**config.mk**
```make
export PLATFORM = ihp-sg13g2
export DESIGN_NAME = packet_trigger_gen_flat
export DESIGN_NICKNAME = d
export VERILOG_FILES = /design/src/rtl/packet_trigger_gen_pkg.sv /design/src/rtl/packet_trigger_gen_if.sv /design/src/rtl/packet_trigger_gen_env_sync.sv /design/src/rtl/packet_trigger_gen.sv /design/src/flat_wrapper.sv
export SDC_FILE = /design/constraint.sdc
export NUM_CORES = 1
export LEC_CHECK = 0
export CAP_MARGIN = 30
export CELL_PAD_IN_SITES_DETAIL_PLACEMENT = 2
export CELL_PAD_IN_SITES_GLOBAL_PLACEMENT = 2
export CORE_MARGIN = 25
export CORE_UTILIZATION = 41
export CTS_CLUSTER_SIZE = 8
export DETAILED_ROUTE_END_ITERATION = 10
export DONT_BUFFER_PORTS = 1
export PLACE_DENSITY = 0.9
export SLEW_MARGIN = 25
export SYNTH_ARGS = -nofsm -noshare
export SYNTH_HDL_FRONTEND = slang
export SYNTH_HIERARCHICAL = 1
export SYNTH_SLANG_ARGS = --single-unit
```
**constraint.sdc**
```tcl
create_clock -name clock_in -period 1.8 [get_ports clock_in]
set_input_delay 0.18 -clock clock_in [delete_from_list [all_inputs] [get_ports clock_in]]
set_output_delay 0.18 -clock clock_in [all_outputs]
set_load 0.01 [all_outputs]
```
**src/rtl/packet_trigger_gen_pkg.sv**
```systemverilog
// Shared state encodings and parameter defaults for the packet trigger generator.
// Pure declarations: no latency, no backpressure.
package packet_trigger_pkg;

  typedef enum logic [2:0] {
    ST_IDLE    = 3'd0,
    ST_QUALIFY = 3'd1,
    ST_DELAY   = 3'd2,
    ST_ACTIVE  = 3'd3,
    ST_HOLDOFF = 3'd4
  } state_t;

  localparam int SYNC_STAGES_DEF    = 2;
  localparam int QUAL_CYCLES_DEF    = 64;
  localparam int DELAY_CYCLES_DEF   = 1024;
  localparam int ACTIVE_CYCLES_DEF  = 8192;
  localparam int HOLDOFF_CYCLES_DEF = 4096;
  localparam int CNT_W_DEF          = 16;

endpackage

```
**src/rtl/packet_trigger_gen_if.sv**
```systemverilog
// Control/status bundle between the trigger generator (slave) and its driver (master).
// Wires only: no latency, no backpressure.
interface packet_trigger_gen_if;

  logic       enable;
  logic       envelope_in;
  logic       trigger_signal;
  logic       busy;
  logic [7:0] trig_count;

  modport master (
    output enable,
    output envelope_in,
    input  trigger_signal,
    input  busy,
    input  trig_count
  );

  modport slave (
    input  enable,
    input  envelope_in,
    output trigger_signal,
    output busy,
    output trig_count
  );

endinterface

```
**src/rtl/packet_trigger_gen_env_sync.sv**
```systemverilog
// Flop-chain synchronizer bringing the asynchronous envelope comparator into clock_in.
// Latency STAGES edges; no backpressure.
module env_sync #(
  parameter int STAGES = 2
) (
  input  logic clock_in,
  input  logic reset,
  input  logic async_in,
  output logic sync_out
);

  logic [STAGES-1:0] chain;

  always_ff @(posedge clock_in) begin
    if (reset) begin
      chain <= '0;
    end else begin
      chain <= {chain[STAGES-2:0], async_in};
    end
  end

  assign sync_out = chain[STAGES-1];

endmodule

```
**src/rtl/packet_trigger_gen.sv**
```systemverilog
// Qualifies an envelope packet, waits a fixed offset, then drives a trigger window (TRIG_ABORT_EN: window ends on envelope loss).
// Trigger rises SYNC_STAGES+QUAL_CYCLES+DELAY_CYCLES edges after envelope rises; no backpressure, all outputs registered.
module packet_trigger_gen
  import packet_trigger_pkg::*;
#(
  parameter int SYNC_STAGES    = SYNC_STAGES_DEF,
  parameter int QUAL_CYCLES    = QUAL_CYCLES_DEF,
  parameter int DELAY_CYCLES   = DELAY_CYCLES_DEF,
  parameter int ACTIVE_CYCLES  = ACTIVE_CYCLES_DEF,
  parameter int HOLDOFF_CYCLES = HOLDOFF_CYCLES_DEF,
  parameter int CNT_W          = CNT_W_DEF
) (
  input logic             clock_in,
  input logic             reset,
  packet_trigger_gen_if.slave bus
);

  localparam logic [CNT_W-1:0] QUAL_LAST    = CNT_W'(QUAL_CYCLES - 1);
  localparam logic [CNT_W-1:0] DELAY_LAST   = CNT_W'(DELAY_CYCLES - 1);
  localparam logic [CNT_W-1:0] ACTIVE_LAST  = CNT_W'(ACTIVE_CYCLES - 1);
  localparam logic [CNT_W-1:0] HOLDOFF_LAST = CNT_W'(HOLDOFF_CYCLES - 1);

  state_t           state;
  state_t           state_nxt;
  logic [CNT_W-1:0] cnt;
  logic [CNT_W-1:0] cnt_nxt;
  logic             env_s;
  logic             env_prev;
  logic             trig_inc;

  env_sync #(
    .STAGES (SYNC_STAGES)
  ) u_env_sync (
    .clock_in (clock_in),
    .reset    (reset),
    .async_in (bus.envelope_in),
    .sync_out (env_s)
  );

  always_ff @(posedge clock_in) begin
    if (reset) begin
      state              <= ST_IDLE;
      cnt                <= '0;
      env_prev           <= 1'b0;
      bus.trigger_signal <= 1'b0;
      bus.busy           <= 1'b0;
      bus.trig_count     <= 8'd0;
    end else begin
      state              <= state_nxt;
      cnt                <= cnt_nxt;
      env_prev           <= env_s;
      bus.trigger_signal <= (state_nxt == ST_ACTIVE);
      bus.busy           <= (state_nxt != ST_IDLE);
      bus.trig_count     <= bus.trig_count + 8'(trig_inc);
    end
  end

  always_comb begin
    state_nxt = state;
    cnt_nxt   = cnt + 1'b1;
    trig_inc  = 1'b0;
    case (state)
      ST_IDLE: begin
        cnt_nxt = '0;
        if (env_s && !env_prev) begin
          state_nxt = ST_QUALIFY;
        end
      end
      ST_QUALIFY: begin
        if (!env_s) begin
          state_nxt = ST_IDLE;
          cnt_nxt   = '0;
        end else if (cnt == QUAL_LAST) begin
          state_nxt = ST_DELAY;
          cnt_nxt   = '0;
        end
      end
      ST_DELAY: begin
        if (cnt == DELAY_LAST) begin
          state_nxt = ST_ACTIVE;
          cnt_nxt   = '0;
          trig_inc  = 1'b1;
        end
      end
      ST_ACTIVE: begin
`ifdef TRIG_ABORT_EN
        if (!env_s || cnt == ACTIVE_LAST) begin
`else
        if (cnt == ACTIVE_LAST) begin
`endif
          state_nxt = ST_HOLDOFF;
          cnt_nxt   = '0;
        end
      end
      ST_HOLDOFF: begin
        // Counter parks at its terminal value until the envelope has gone away.
        if (cnt == HOLDOFF_LAST) begin
          cnt_nxt = cnt;
          if (!env_s) begin
            state_nxt = ST_IDLE;
            cnt_nxt   = '0;
          end
        end
      end
      default: begin
        state_nxt = ST_IDLE;
        cnt_nxt   = '0;
      end
    endcase
    // Disarm has priority over every transition, including ACTIVE entry.
    if (!bus.enable) begin
      state_nxt = ST_IDLE;
      cnt_nxt   = '0;
      trig_inc  = 1'b0;
    end
  end

endmodule

```
**src/flat_wrapper.sv**
```systemverilog
// flat-port wrapper written by rule: the top's interface ports become plain ports
module packet_trigger_gen_flat import packet_trigger_pkg::*;
#(
  parameter int SYNC_STAGES    = SYNC_STAGES_DEF,
  parameter int QUAL_CYCLES    = QUAL_CYCLES_DEF,
  parameter int DELAY_CYCLES   = DELAY_CYCLES_DEF,
  parameter int ACTIVE_CYCLES  = ACTIVE_CYCLES_DEF,
  parameter int HOLDOFF_CYCLES = HOLDOFF_CYCLES_DEF,
  parameter int CNT_W          = CNT_W_DEF
)
  (clock_in, reset, bus_enable, bus_envelope_in, bus_trigger_signal, bus_busy, bus_trig_count);
  packet_trigger_gen_if bus_i ();
  input logic clock_in;
  input logic reset;
  input wire logic [$bits(bus_i.enable)-1:0] bus_enable;
  input wire logic [$bits(bus_i.envelope_in)-1:0] bus_envelope_in;
  output wire logic [$bits(bus_i.trigger_signal)-1:0] bus_trigger_signal;
  output wire logic [$bits(bus_i.busy)-1:0] bus_busy;
  output wire logic [$bits(bus_i.trig_count)-1:0] bus_trig_count;
  assign bus_i.enable = bus_enable;
  assign bus_i.envelope_in = bus_envelope_in;
  assign bus_trigger_signal = bus_i.trigger_signal;
  assign bus_busy = bus_i.busy;
  assign bus_trig_count = bus_i.trig_count;
  packet_trigger_gen #(.SYNC_STAGES(SYNC_STAGES), .QUAL_CYCLES(QUAL_CYCLES), .DELAY_CYCLES(DELAY_CYCLES), .ACTIVE_CYCLES(ACTIVE_CYCLES), .HOLDOFF_CYCLES(HOLDOFF_CYCLES), .CNT_W(CNT_W)) u_core (.clock_in(clock_in), .reset(reset), .bus(bus_i));
endmodule
```
# After elaboration in Yosys (flattened, before gate mapping)

Index checks and enable logic that the tools add are counted.

Add/sub/neg operators: 2
Equal/unequal tests: 10
Muxes and demuxes: 19
Bitwise gates (word level): 1
Reduce and logical (&&, ||, !) cells: 5

Operators by type and width:

| operator                                                          | count |
|---|---|
| 16-bit two-way mux                                                | 6 |
| 16-bit case mux with 4 select lines                               | 1 |
| 3-bit two-way mux                                                 | 8 |
| 16-bit by 1-bit adder with 16-bit output, second input constant   | 1 |
| 16-bit by 10-bit == test with 1-bit output, second input constant | 1 |
| 16-bit by 12-bit == test with 1-bit output, second input constant | 1 |
| 16-bit by 13-bit == test with 1-bit output, second input constant | 1 |
| 16-bit by 6-bit == test with 1-bit output, second input constant  | 1 |
| 3-bit case mux with 5 select lines                                | 1 |
| 3-bit by 2-bit == test with 1-bit output, second input constant   | 3 |
| 8-bit by 1-bit adder with 8-bit output                            | 1 |
| 3-bit by 1-bit == test with 1-bit output, second input constant   | 1 |
| 3-bit == test, second input constant                              | 1 |
| 3-bit logical NOT                                                 | 1 |
| 1-bit two-way mux                                                 | 3 |
| 3-bit != test, second input constant                              | 1 |
| 3-bit nonzero test                                                | 1 |
| 2-bit OR reduction                                                | 1 |
| 1-bit logical AND                                                 | 1 |
| 1-bit logical NOT                                                 | 1 |
| 1-bit NOT                                                         | 1 |

Register bits after elaboration: 32
Bits of input ports: 4
Logic and storage cells: 44

# Longest topological paths before layout

Gate-level depths: netlist (run 1).

Depth in word-level cells: 6
Mapped depth: 8
Mapped depth without buffers: 5

# Hierarchy

The synthesis (run 1) kept the hierarchy.

By module, submodules not included:

| module             | instances | cells an instance | area an instance (µm²) | seq. area each (µm²) |
|---|---|---|---|---|
| packet_trigger_gen | 1         | 195               | 3062.6                 | 1469.7 |
| env_sync           | 1         | 5                 | 123.4                  | 98.0 |

# Worst setup path after synthesis (run 1)

No wires, ideal clock.

Path kind: reg-to-reg
Start point: reg u_core.cnt[8]
End point: reg u_core/bus.trig_count[7] (netlist name)
Setup time: 0.122 ns
Arrival time: 1.201 ns
Required time: 1.678 ns
Setup slack: 0.477 ns
Cell stages (with the launch flop): 6
Path buffers: 0
Cells stage by stage: dfrbpq_1 -> nand4_1 -> nor3_2 -> nand4_1 -> nor3_2 -> mux2_1

Longest elaborated chain between the ends: 5

Ends and longest elaborated chain:

| what                                       | RTL line                  | source |
|---|---|---|
| from (decl)                                | packet_trigger_gen.sv:25  | `logic [CNT_W-1:0] cnt;` |
| from (signal assigned)                     | packet_trigger_gen.sv:50  | `cnt <= cnt_nxt;` |
| 16-bit by 10-bit == test with 1-bit output | packet_trigger_gen.sv:79  | `if (cnt == DELAY_LAST) begin` |
| 1-bit two-way mux                          | packet_trigger_gen.sv:79  |  |
| 1-bit two-way mux                          | packet_trigger_gen.sv:62  | `case (state)` |
| 1-bit two-way mux                          | packet_trigger_gen.sv:111 | `if (!bus.enable) begin` |
| 8-bit by 1-bit adder with 8-bit output     | packet_trigger_gen.sv:54  | `bus.trig_count <= bus.trig_count + 8'(trig_inc);` |

No other way between the ends.
A chain may end at the register's enable or synchronous reset.

# Worst setup path after layout (run 1)

Start point: reg u_core.cnt[7]
End point: reg u_core.cnt[11]

Longest elaborated chain between the ends: 4
Elaborated cells on any way between the ends: 12
Classes of those cells: 1 x add/sub; 5 x eq/ne; 6 x mux

Ends and longest elaborated chain:

| what                                                                                                         | RTL line                                           | source |
|---|---|---|
| 16-bit by 1-bit adder with 16-bit output / 16-bit by 6-bit == test with 1-bit output (equally long branches) | packet_trigger_gen.sv:60, packet_trigger_gen.sv:73 |  |
| 16-bit two-way mux                                                                                           | packet_trigger_gen.sv:73                           | `end else if (cnt == QUAL_LAST) begin` |
| 16-bit two-way mux                                                                                           | packet_trigger_gen.sv:70                           | `if (!env_s) begin` |
| 16-bit case mux with 4 select lines                                                                          | packet_trigger_gen.sv:62                           |  |

Several ways; a longest one is shown, not always the timed one.

==> results_dict.tcl, run 1 <==
set metrics [dict create \
    multi_input_area_um2 1464 \
    ant_nets 0 \
    violations "fanout limit" \
    metal2_usage 0.1231 \
    dp_hpwl_mm 4.512 \
    diodes 0 \
    fmax_mhz 634.7 \
    yosysMostFrequentCell "dfrbpq_1" \
    seqCellArea_um2 1568 \
    seq_area_frac_synth 0.4920 \
    cp_max_fo 8 \
    num-nets-final 249 \
    skew_ps 6.105 \
    min_period_ps 1576 \
    vias 1440 \
    clkSinkCount 32 \
    overflow 0 \
    wire_per_inst_um 24.99 \
    cts_max_path_buffers 2 \
    drv_fanout 1 \
    crit_slowest_cell "nor4_2" \
    syn_to_final_growth_pct 12.41 \
    grt_pass1_wl_mm 9.770 \
    place_area_um2 3418 \
    ir_drop_uv 2373 \
    clock_latency_ps 220 \
    start_util 0.4386 \
    hp-start "bus_envelope_in" \
    finalPower_uw 1332 \
    metal4_usage 0 \
    cts_tree "done" \
    synth_flop_cell "dfrbpq_1" \
    p_per_area_nw_per_um2 371.9 \
    rows 22 \
    grt.busiest_layer "Metal2" \
    outcome "finished with violations" \
    taps 0 \
    grt_max_degree 14 \
    antenna_found_initial 0 \
    worstSetupPathType "register to register" \
    hold_path.class "input pin to register" \
    synth_seq_cells 32 \
    hold_slack_ps 45.93 \
    critical_path.cell_chain "nand4_1, or4_2, nor4_2, inv_1, a21oi_1" \
    gr-usage-metal3 0.06554 \
    routed_wl_mm 6.073 \
    htreeDepth 3 \
    max_stage_delay_ps 330 \
    cts_setup_buffers 0 \
    synth_top_area_cell "dfrbpq_1" \
    die_w_um 138.2 \
    dieHeight_um 138.2 \
    drt_iter0_markers 59 \
    drv_cap 0 \
    leakage_uw 0.2369 \
    ios 14 \
    grt_usage 0.04553 \
    fp.dieArea_um2 19090 \
    firstDrtPassIters 4 \
    synth_top_area_frac 0.4920 \
    synth_area_um2 3186 \
    synth_common_cells "32 x dfrbpq_1, 24 x nor2_1, 18 x a21oi_1" \
    vias_per_cell 5.926 \
    finalSetupViolCount 0 \
    cts_root_buf "buf_4" \
    fill_cells 468 \
    avgSynthCellArea_um2 15.93 \
    required_ps 1890 \
    grt_pass1_vias 1552 \
    core_area_um2 7265 \
    final.setup.tns_ps 0 \
    drv_slew 0 \
    worst_slew_pin_slew_ps 427.0 \
    hold_violations 0 \
    ys_types 31 \
    worstPathArrival_ps 1660 \
    regToRegStartpoint "u_core/cnt[7]$_SDFFE_PP0P_" \
    drive_above_1_share 0.06173 \
    io_buffers 0 \
    cp-start-kind "register" \
    rsz0062_at_grt "no" \
    startpoint "u_core/cnt[7]$_SDFFE_PP0P_" \
    path_clk_slew_ps 40 \
    fin_crit_sh 0.8753 \
    utilization 0.4930 \
    synthTopCellsByArea "dfrbpq_1 49%, nor2_1 5.5%, a21oi_1 5.1%" \
    syn_inst 200 \
    drc 0 \
    routabilityCongestion 0.4385 \
    cts_buffers 9 \
    final_cell_area_um2 3582 \
    synthesis.yosys.warnings 5 \
    endpoint_kind "register" \
    maxSlewHeadroom 0.8297 \
]
routing by layer:
metal / share of wire / routed length (µm)
Metal5: 0 / 0
Metal4: 0.0072 / 44
Metal3: 0.41 / 2486
Metal2: 0.58 / 3541
through the flow:
stage | instances | worst slack [ps]
final | 243 | 224.4
after floorplan | 230 | 476.9
after global placement | 232 | 309.4
after global routing | 243 | 65.59
after CTS | 242 | 216.2
after detailed placement | 232 | 249.6
cells in the final DEF, fill, tap and decap left out, types with 3 or more instances in the layout:
master and n:
a21oi_1 18, and2_1 4, buf_1 10, buf_4 9, dfrbpq_1 32, inv_1 15
mux2_1 5, nand2_1 9, nand2b_1 5, nand3_1 5, nand4_1 8, nor2_1 24
nor2b_1 6, nor3_1 10, nor4_1 7, o21ai_1 8, or2_1 3, or3_1 6
or4_1 3, tiehi 32, xnor2_1 3, xor2_1 6
worst paths after layout:
check                                          endpoint  slack [ps]  depth (start not counted)
setup / recovery            u_core/cnt[11]$_SDFFE_PP0P_         220                          5
hold / removal    u_core/u_env_sync/chain[0]$_SDFF_PP0_          50                          1
setup reg to reg            u_core/cnt[11]$_SDFFE_PP0P_         220                          5
hold reg to reg   u_core/u_env_sync/chain[1]$_SDFF_PP0_         260                          1
sequential cells by signal (all words and copies together) (netlist names):
signal and flops:
u_core/bus.trig_count 8, u_core/state 3, u_core/u_env_sync/chain 2, u_core/bus.trigger_signal 1, u_core/env_prev 1, u_core/cnt 16, u_core/bus.busy 1
cell families (layout without fill, tap and decap cells):
group | count (synthesis) | in the layout | synth area share
AOI/OAI and AO/OA | 31 | 31 | 0.09337
and+or+nand+nor | 98 | 98 | 0.2967
other | 2 | 32 | 0.004556
buffers and inverters | 23 | 36 | 0.04385
muxes | 5 | 5 | 0.02847
DFF | 32 | 32 | 0.4920
xor gates and xnor gates | 9 | 9 | 0.04100
power breakdown:
| part | switching (µW) | internal (µW) |
|---|---|---|
| logic | 15.6 | 5.81 |
| registers | 1.47 | 964 |
| clock network | 162 | 182 |
worst max-delay path: cells and delay by family, from the launching register on:
kind	cells	cell delay, ps
AND/OR/NAND/NOR	3	940
flip-flops	1	220
buffers and inverters	1	170
AO/OA/AOI/OAI	1	100
layout make-up:
class                   instances  share of cell area
multi-input cells             143              0.4088
repair buffers                 12             0.02938
flip-flops and latches         32              0.4377
clock buffers                   9             0.03647
tie cells                      32             0.06484
inverters                      15             0.02280
timing repair:
item,CTS,global route
endpoints found under the hold margin,1,9
hold buffers,1,1
resized for setup,0,0
No activity file was read; power rests on OpenSTA's default activity.
==> run 2, diff against run 1 <==
--- a/config.mk
+++ b/config.mk
@@ -9,11 +9,11 @@
 export CELL_PAD_IN_SITES_DETAIL_PLACEMENT = 2
 export CELL_PAD_IN_SITES_GLOBAL_PLACEMENT = 2
 export CORE_MARGIN = 25
-export CORE_UTILIZATION = 41
+export CORE_UTILIZATION = 45
 export CTS_CLUSTER_SIZE = 8
 export DETAILED_ROUTE_END_ITERATION = 10
 export DONT_BUFFER_PORTS = 1
-export PLACE_DENSITY = 0.9
+export PLACE_DENSITY = 0.95
 export SLEW_MARGIN = 25
 export SYNTH_ARGS = -nofsm -noshare
 export SYNTH_HDL_FRONTEND = slang
==> constraint.sdc (replaced) <==
create_clock -name clock_in -period 1.9 [get_ports clock_in]
set_input_delay 0.19 -clock clock_in [delete_from_list [all_inputs] [get_ports clock_in]]
set_output_delay 0.19 -clock clock_in [all_outputs]
set_load 0.01 [all_outputs]
==> run 2 against run 1 <==
  * The flow now finishes without violations
  * Sequential share of layout area unchanged
  * Via count increased by 8.1%
  * First-iteration DRC count up 63%
  * Non-clock buffer count unchanged
  * Flip-flop and latch count stayed put
  * Die area fell by 5.7%
  * Power is 4.9% lower
  * Routed wire length up 18%
  * Largest power group unchanged
==> results_dict.tcl, run 2 (synthesis gave the netlist of run 1 again) <==
set metrics [dict create \
    outcome "completed" \
    worst_slew_pin_slew_ps 466.1 \
    layout_setup_ws_ps 231.9 \
    routabilityCongestion 0.4737 \
    fmax_mhz 599.5 \
    path_clk_slew_ps 40 \
    rows 21 \
    endpoint_kind "register" \
    cts_root_buf "buf_4" \
    cts_setup_buffers 0 \
    cts_tree "done" \
    grt_pass1_wl_mm 10.94 \
    maxSlewHeadroom 0.8141 \
    finalSetupViolCount 0 \
    hold_violations 0 \
    drive_above_1_share 0.06173 \
    htreeDepth 3 \
    final.setup.tns_ps 0 \
    crit_slowest_cell "nor4_1" \
    grt_pass1_vias 1639 \
    multi_input_area_um2 1464 \
    vias_per_cell 6.403 \
    num-nets-final 249 \
    fin_crit_sh 0.8779 \
    die_w_um 134.1 \
    drv_fanout 0 \
    ant_nets 0 \
    leakage_uw 0.1942 \
    max_stage_delay_ps 460 \
    seqCellArea_um2 1568 \
    ir_drop_uv 1958 \
    grt_max_degree 14 \
    skew_ps 10.19 \
    worstPathArrival_ps 1760 \
    cp_top_family "simple AND/OR/NAND/NOR gates" \
    top_register "u_core/cnt" \
    p_seq_frac 0.722 \
    diodes 0 \
    core_area_um2 6630 \
    antenna_found_initial 0 \
    required_ps 1990 \
    dp_hpwl_mm 5.190 \
    drc 0 \
    cts_buffers 9 \
    internal_power_uw 1092 \
    power_frac_comb 0.016 \
    p_per_area_nw_per_um2 353.6 \
    critical_path.cell_chain "nand4_1, nor4_1, a21o_1, and4_1, a21oi_1" \
    cp-start-kind "register" \
    layout_common_cells "32 x dfrbpq_1, 32 x tiehi, 24 x nor2_1, 18 x a21oi_1, 15 x inv_1" \
    pre_cts_slack_ps 252.1 \
    dieHeight_um 134.1 \
    overflow 0 \
    hold_path.class "input pin to register" \
    clkPwrFrac 0.262 \
    fp.dieArea_um2 17990 \
    grt_usage 0.05597 \
    drv_slew 0 \
    hold_buffers 0 \
    io_buffers 0 \
    worstSetupPathType "register to register" \
    wire_per_inst_um 29.43 \
    drv_cap 0 \
    ios 14 \
    syn_to_final_growth_pct 12.41 \
    start_util 0.4806 \
    p_switching_uw 174.8 \
    drt_iter0_markers 96 \
    cp_max_fo 6 \
    min_period_ps 1668 \
    top_regs "u_core/cnt x16, u_core/bus.trig_count x8, u_core/state x3" \
    routed_wl_mm 7.151 \
    cts_max_path_buffers 2 \
    firstDrtPassIters 4 \
    clock_latency_ps 230 \
    clkSinkCount 32 \
    switching_share 0.1380 \
    rsz0062_at_grt "no" \
    crit_buf_inv 0 \
    fill_cells 423 \
    largest_reg_flops 16 \
    vias 1556 \
    cts_resized 0 \
    taps 0 \
]
-- run 2: layout make-up --
type                            instances  share of cell area
Sequential cell                        32              0.4377
Multi-Input combinational cell        143              0.4088
Tie cell                               32             0.06484
Clock buffer                            9             0.03647
Timing Repair Buffer                   12             0.02938
Inverter                               15             0.02280
-- run 2: worst register-to-register path, stage by stage, from the launching register on --
cell	delay, ps
dfrbpq_1	220
nand4_1	360
nor4_1	460
a21o_1	260
and4_1	180
a21oi_1	60
-- run 2: stage by stage --
stage | total power [µW] | cells | utilization | hold slack [ps] | instance area [µm²]
after floorplan | 938.3 | 230 | - | 242.8 | 3404
final | 1267 | 243 | 0.5402 | 23.71 | 3582
after global routing | 1315 | 243 | 0.5402 | 2.313 | 3582
after global placement | 938.8 | 232 | 0.5156 | 247.6 | 3418
after detailed placement | 939.4 | 232 | 0.5156 | 250.6 | 3418
after CTS | 1268 | 241 | 0.5353 | 9.959 | 3549
-- run 2: layer usage --
metal / vias to the layer above / global-route usage / wire length, µm
Metal1: 776 / - / -
Metal2: 758 / 0.1453 / 4208
Metal3: 22 / 0.08204 / 2835
Metal4: 0 / 0.004380 / 106
Metal5: - / 0 / 0
-- run 2: path summary, 6_finish.rpt --
check,start,end,slack [ps],cells past startpoint
max,u_core/cnt[5]$_SDFFE_PP0P_,u_core/bus.busy$_SDFF_PP0_,230,5
min,reset,u_core/bus.trig_count[6]$_SDFF_PP0_,20,1
min reg2reg,u_core/u_env_sync/chain[0]$_SDFF_PP0_,u_core/u_env_sync/chain[1]$_SDFF_PP0_,270,1
max reg2reg,u_core/cnt[5]$_SDFFE_PP0P_,u_core/bus.busy$_SDFF_PP0_,230,5
-- run 2: power by group through the flow --
stage               sequential (µW)  clock [µW]  combinational, µW
floorplan                       924           0               13.9
global placement                925           0               13.6
detailed placement              925           0               14.1
CTS                             915         339               14.1
finish                          915         331               20.2
global route                    914         378               23.2
==> run 3, diff against run 2 <==
--- a/config.mk
+++ b/config.mk
@@ -14,6 +14,7 @@
 export DETAILED_ROUTE_END_ITERATION = 10
 export DONT_BUFFER_PORTS = 1
 export PLACE_DENSITY = 0.95
+export REMOVE_ABC_BUFFERS = 1
 export SLEW_MARGIN = 25
 export SYNTH_ARGS = -nofsm -noshare
 export SYNTH_HDL_FRONTEND = slang
==> run 3 against run 2 <==
  * Clock skew decreased by 5.2 ps
  * Flip-flop and latch count did not move
  * Maximum frequency shrank 5.0%
  * Clock power is essentially flat
  * Final area down 1.1%
  * First-iteration DRC count up 41%
  * Final cell count shrank 1.2%
  * Worst hold slack better by 1.4 ps
  * Utilization shrank 0.60 points
  * Sequential share of layout area up 0.49 points
  * Routed wire length shrank 5.7%
  * Largest cell class unchanged
  * Largest power group unchanged
  * Highest routed layer unchanged
==> results_dict.tcl, run 3 (synthesis gave the netlist of run 1 again) <==
set metrics [dict create \
    outcome "completed" \
    worst_slew_pin_slew_ps 467.2 \
    vias_per_cell 6.413 \
    clkSinkCount 32 \
    taps 0 \
    io_buffers 0 \
    antenna_found_initial 0 \
    final.setup.tns_ps 0 \
    stdcell_count 240 \
    maxSlewHeadroom 0.8137 \
    rows 21 \
    diodes 0 \
    start_util 0.4806 \
    cts_root_buf "buf_4" \
    rsz0062_at_grt "no" \
    seqCellArea_um2 1568 \
    cts_resized 0 \
    leakage_uw 0.1961 \
    cp-start-kind "register" \
    drc 0 \
    metal2_length_mm 3.846 \
    layout_setup_ws_ps 143.3 \
    worstPathArrival_ps 1850 \
    fp.dieArea_um2 17990 \
    pre_cts_slack_ps 164.0 \
    grt_max_degree 14 \
    min_period_ps 1757 \
    drv_fanout 0 \
    top_register "u_core/cnt" \
    multi_input_area_um2 1464 \
    path_clk_slew_ps 40 \
    hold_buffers 0 \
    worstSetupPathType "register to register" \
    num-nets-final 246 \
    cp_max_fo 7 \
    drive_above_1_share 0.06250 \
    required_ps 1990 \
    routabilityCongestion 0.4731 \
    wl_metal4_um 324 \
    layout_common_cells "32 x dfrbpq_1, 32 x tiehi, 24 x nor2_1, 18 x a21oi_1, 15 x inv_1" \
    largest_reg_flops 16 \
    overflow 0 \
    routed_wl_mm 6.743 \
    drt_iter0_markers 135 \
    drv_slew 0 \
    firstDrtPassIters 5 \
    htreeDepth 3 \
    skew_ps 4.967 \
    core_area_um2 6630 \
    cts_buffers 9 \
    grt_pass1_vias 1632 \
    routed-wl-metal3_mm 2.572 \
    grt_usage 0.05495 \
    cts_tree "done" \
    fill_cells 426 \
    p_per_area_nw_per_um2 356.1 \
    ant_nets 0 \
    ios 14 \
    vias 1539 \
    hold_path.class "input pin to register" \
    endpoint_kind "register" \
    cts_setup_buffers 0 \
    wire_per_inst_um 28.10 \
    finalSetupViolCount 0 \
    cts_max_path_buffers 2 \
    syn_to_final_growth_pct 11.16 \
    hold_violations 0 \
    fin_crit_sh 0.9246 \
    reg2reg_slack_ps 140 \
    dieHeight_um 134.1 \
    clock_latency_ps 220 \
    dp_hpwl_mm 5.198 \
    grt_pass1_wl_mm 10.93 \
    fmax_mhz 569.3 \
    hold_slack_ps 25.09 \
    place_inst 231 \
    drv_cap 0 \
    ir_drop_uv 2757 \
    die_w_um 134.1 \
    top_regs "u_core/cnt x16, u_core/bus.trig_count x8, u_core/state x3" \
]
run 3: path summary, 6_finish.rpt:
kind                                         start                                    end  cells past startpoint
max                     u_core/cnt[3]$_SDFFE_PP0P_             u_core/bus.busy$_SDFF_PP0_                      5
min                                          reset  u_core/u_env_sync/chain[1]$_SDFF_PP0_                      1
max reg2reg             u_core/cnt[3]$_SDFFE_PP0P_             u_core/bus.busy$_SDFF_PP0_                      5
min reg2reg  u_core/u_env_sync/chain[0]$_SDFF_PP0_  u_core/u_env_sync/chain[1]$_SDFF_PP0_                      1
run 3: where the power goes:
part	internal, µW	switching (µW)
combinational	3.27	13.5
sequential	913	1.59
clock	173	156
total	1090	171
run 3: final cells by class:
type | instances | area share
timing repair buffer | 9 | 0.01844
clock buffer | 9 | 0.03689
sequential | 32 | 0.4426
inverter | 15 | 0.02305
multi-input combinational | 143 | 0.4134
tie | 32 | 0.06557
run 3: routing by layer:
| metal | vias to the layer above | part of all wire | GRT usage |
|---|---|---|---|
| Metal1 | 773 | - | - |
| Metal2 | 718 | 0.57 | 0.1598 |
| Metal3 | 48 | 0.38 | 0.06973 |
| Metal4 | 0 | 0.048 | 0.001288 |
| Metal5 | - | 0 | 0 |
run 3: stage by stage:
| stage | util | power (µW) | instance area (µm²) |
|---|---|---|---|
| 2_1_floorplan | - | 936.3 | 3346 |
| 3_3_place_gp | 0.5145 | 938.8 | 3411 |
| 3_5_place_dp | 0.5145 | 939.7 | 3411 |
| 4_1_cts | 0.5342 | 1267 | 3542 |
| 5_1_grt | 0.5342 | 1302 | 3542 |
| 6_report | 0.5342 | 1261 | 3542 |
run 3: critical path, stage by stage (launching register included):
cell and delay, ps:
dfrbpq_1 210, nand4_1 380, nor4_1 500, a21o_1 270, and4_1 190, a21oi_1 70
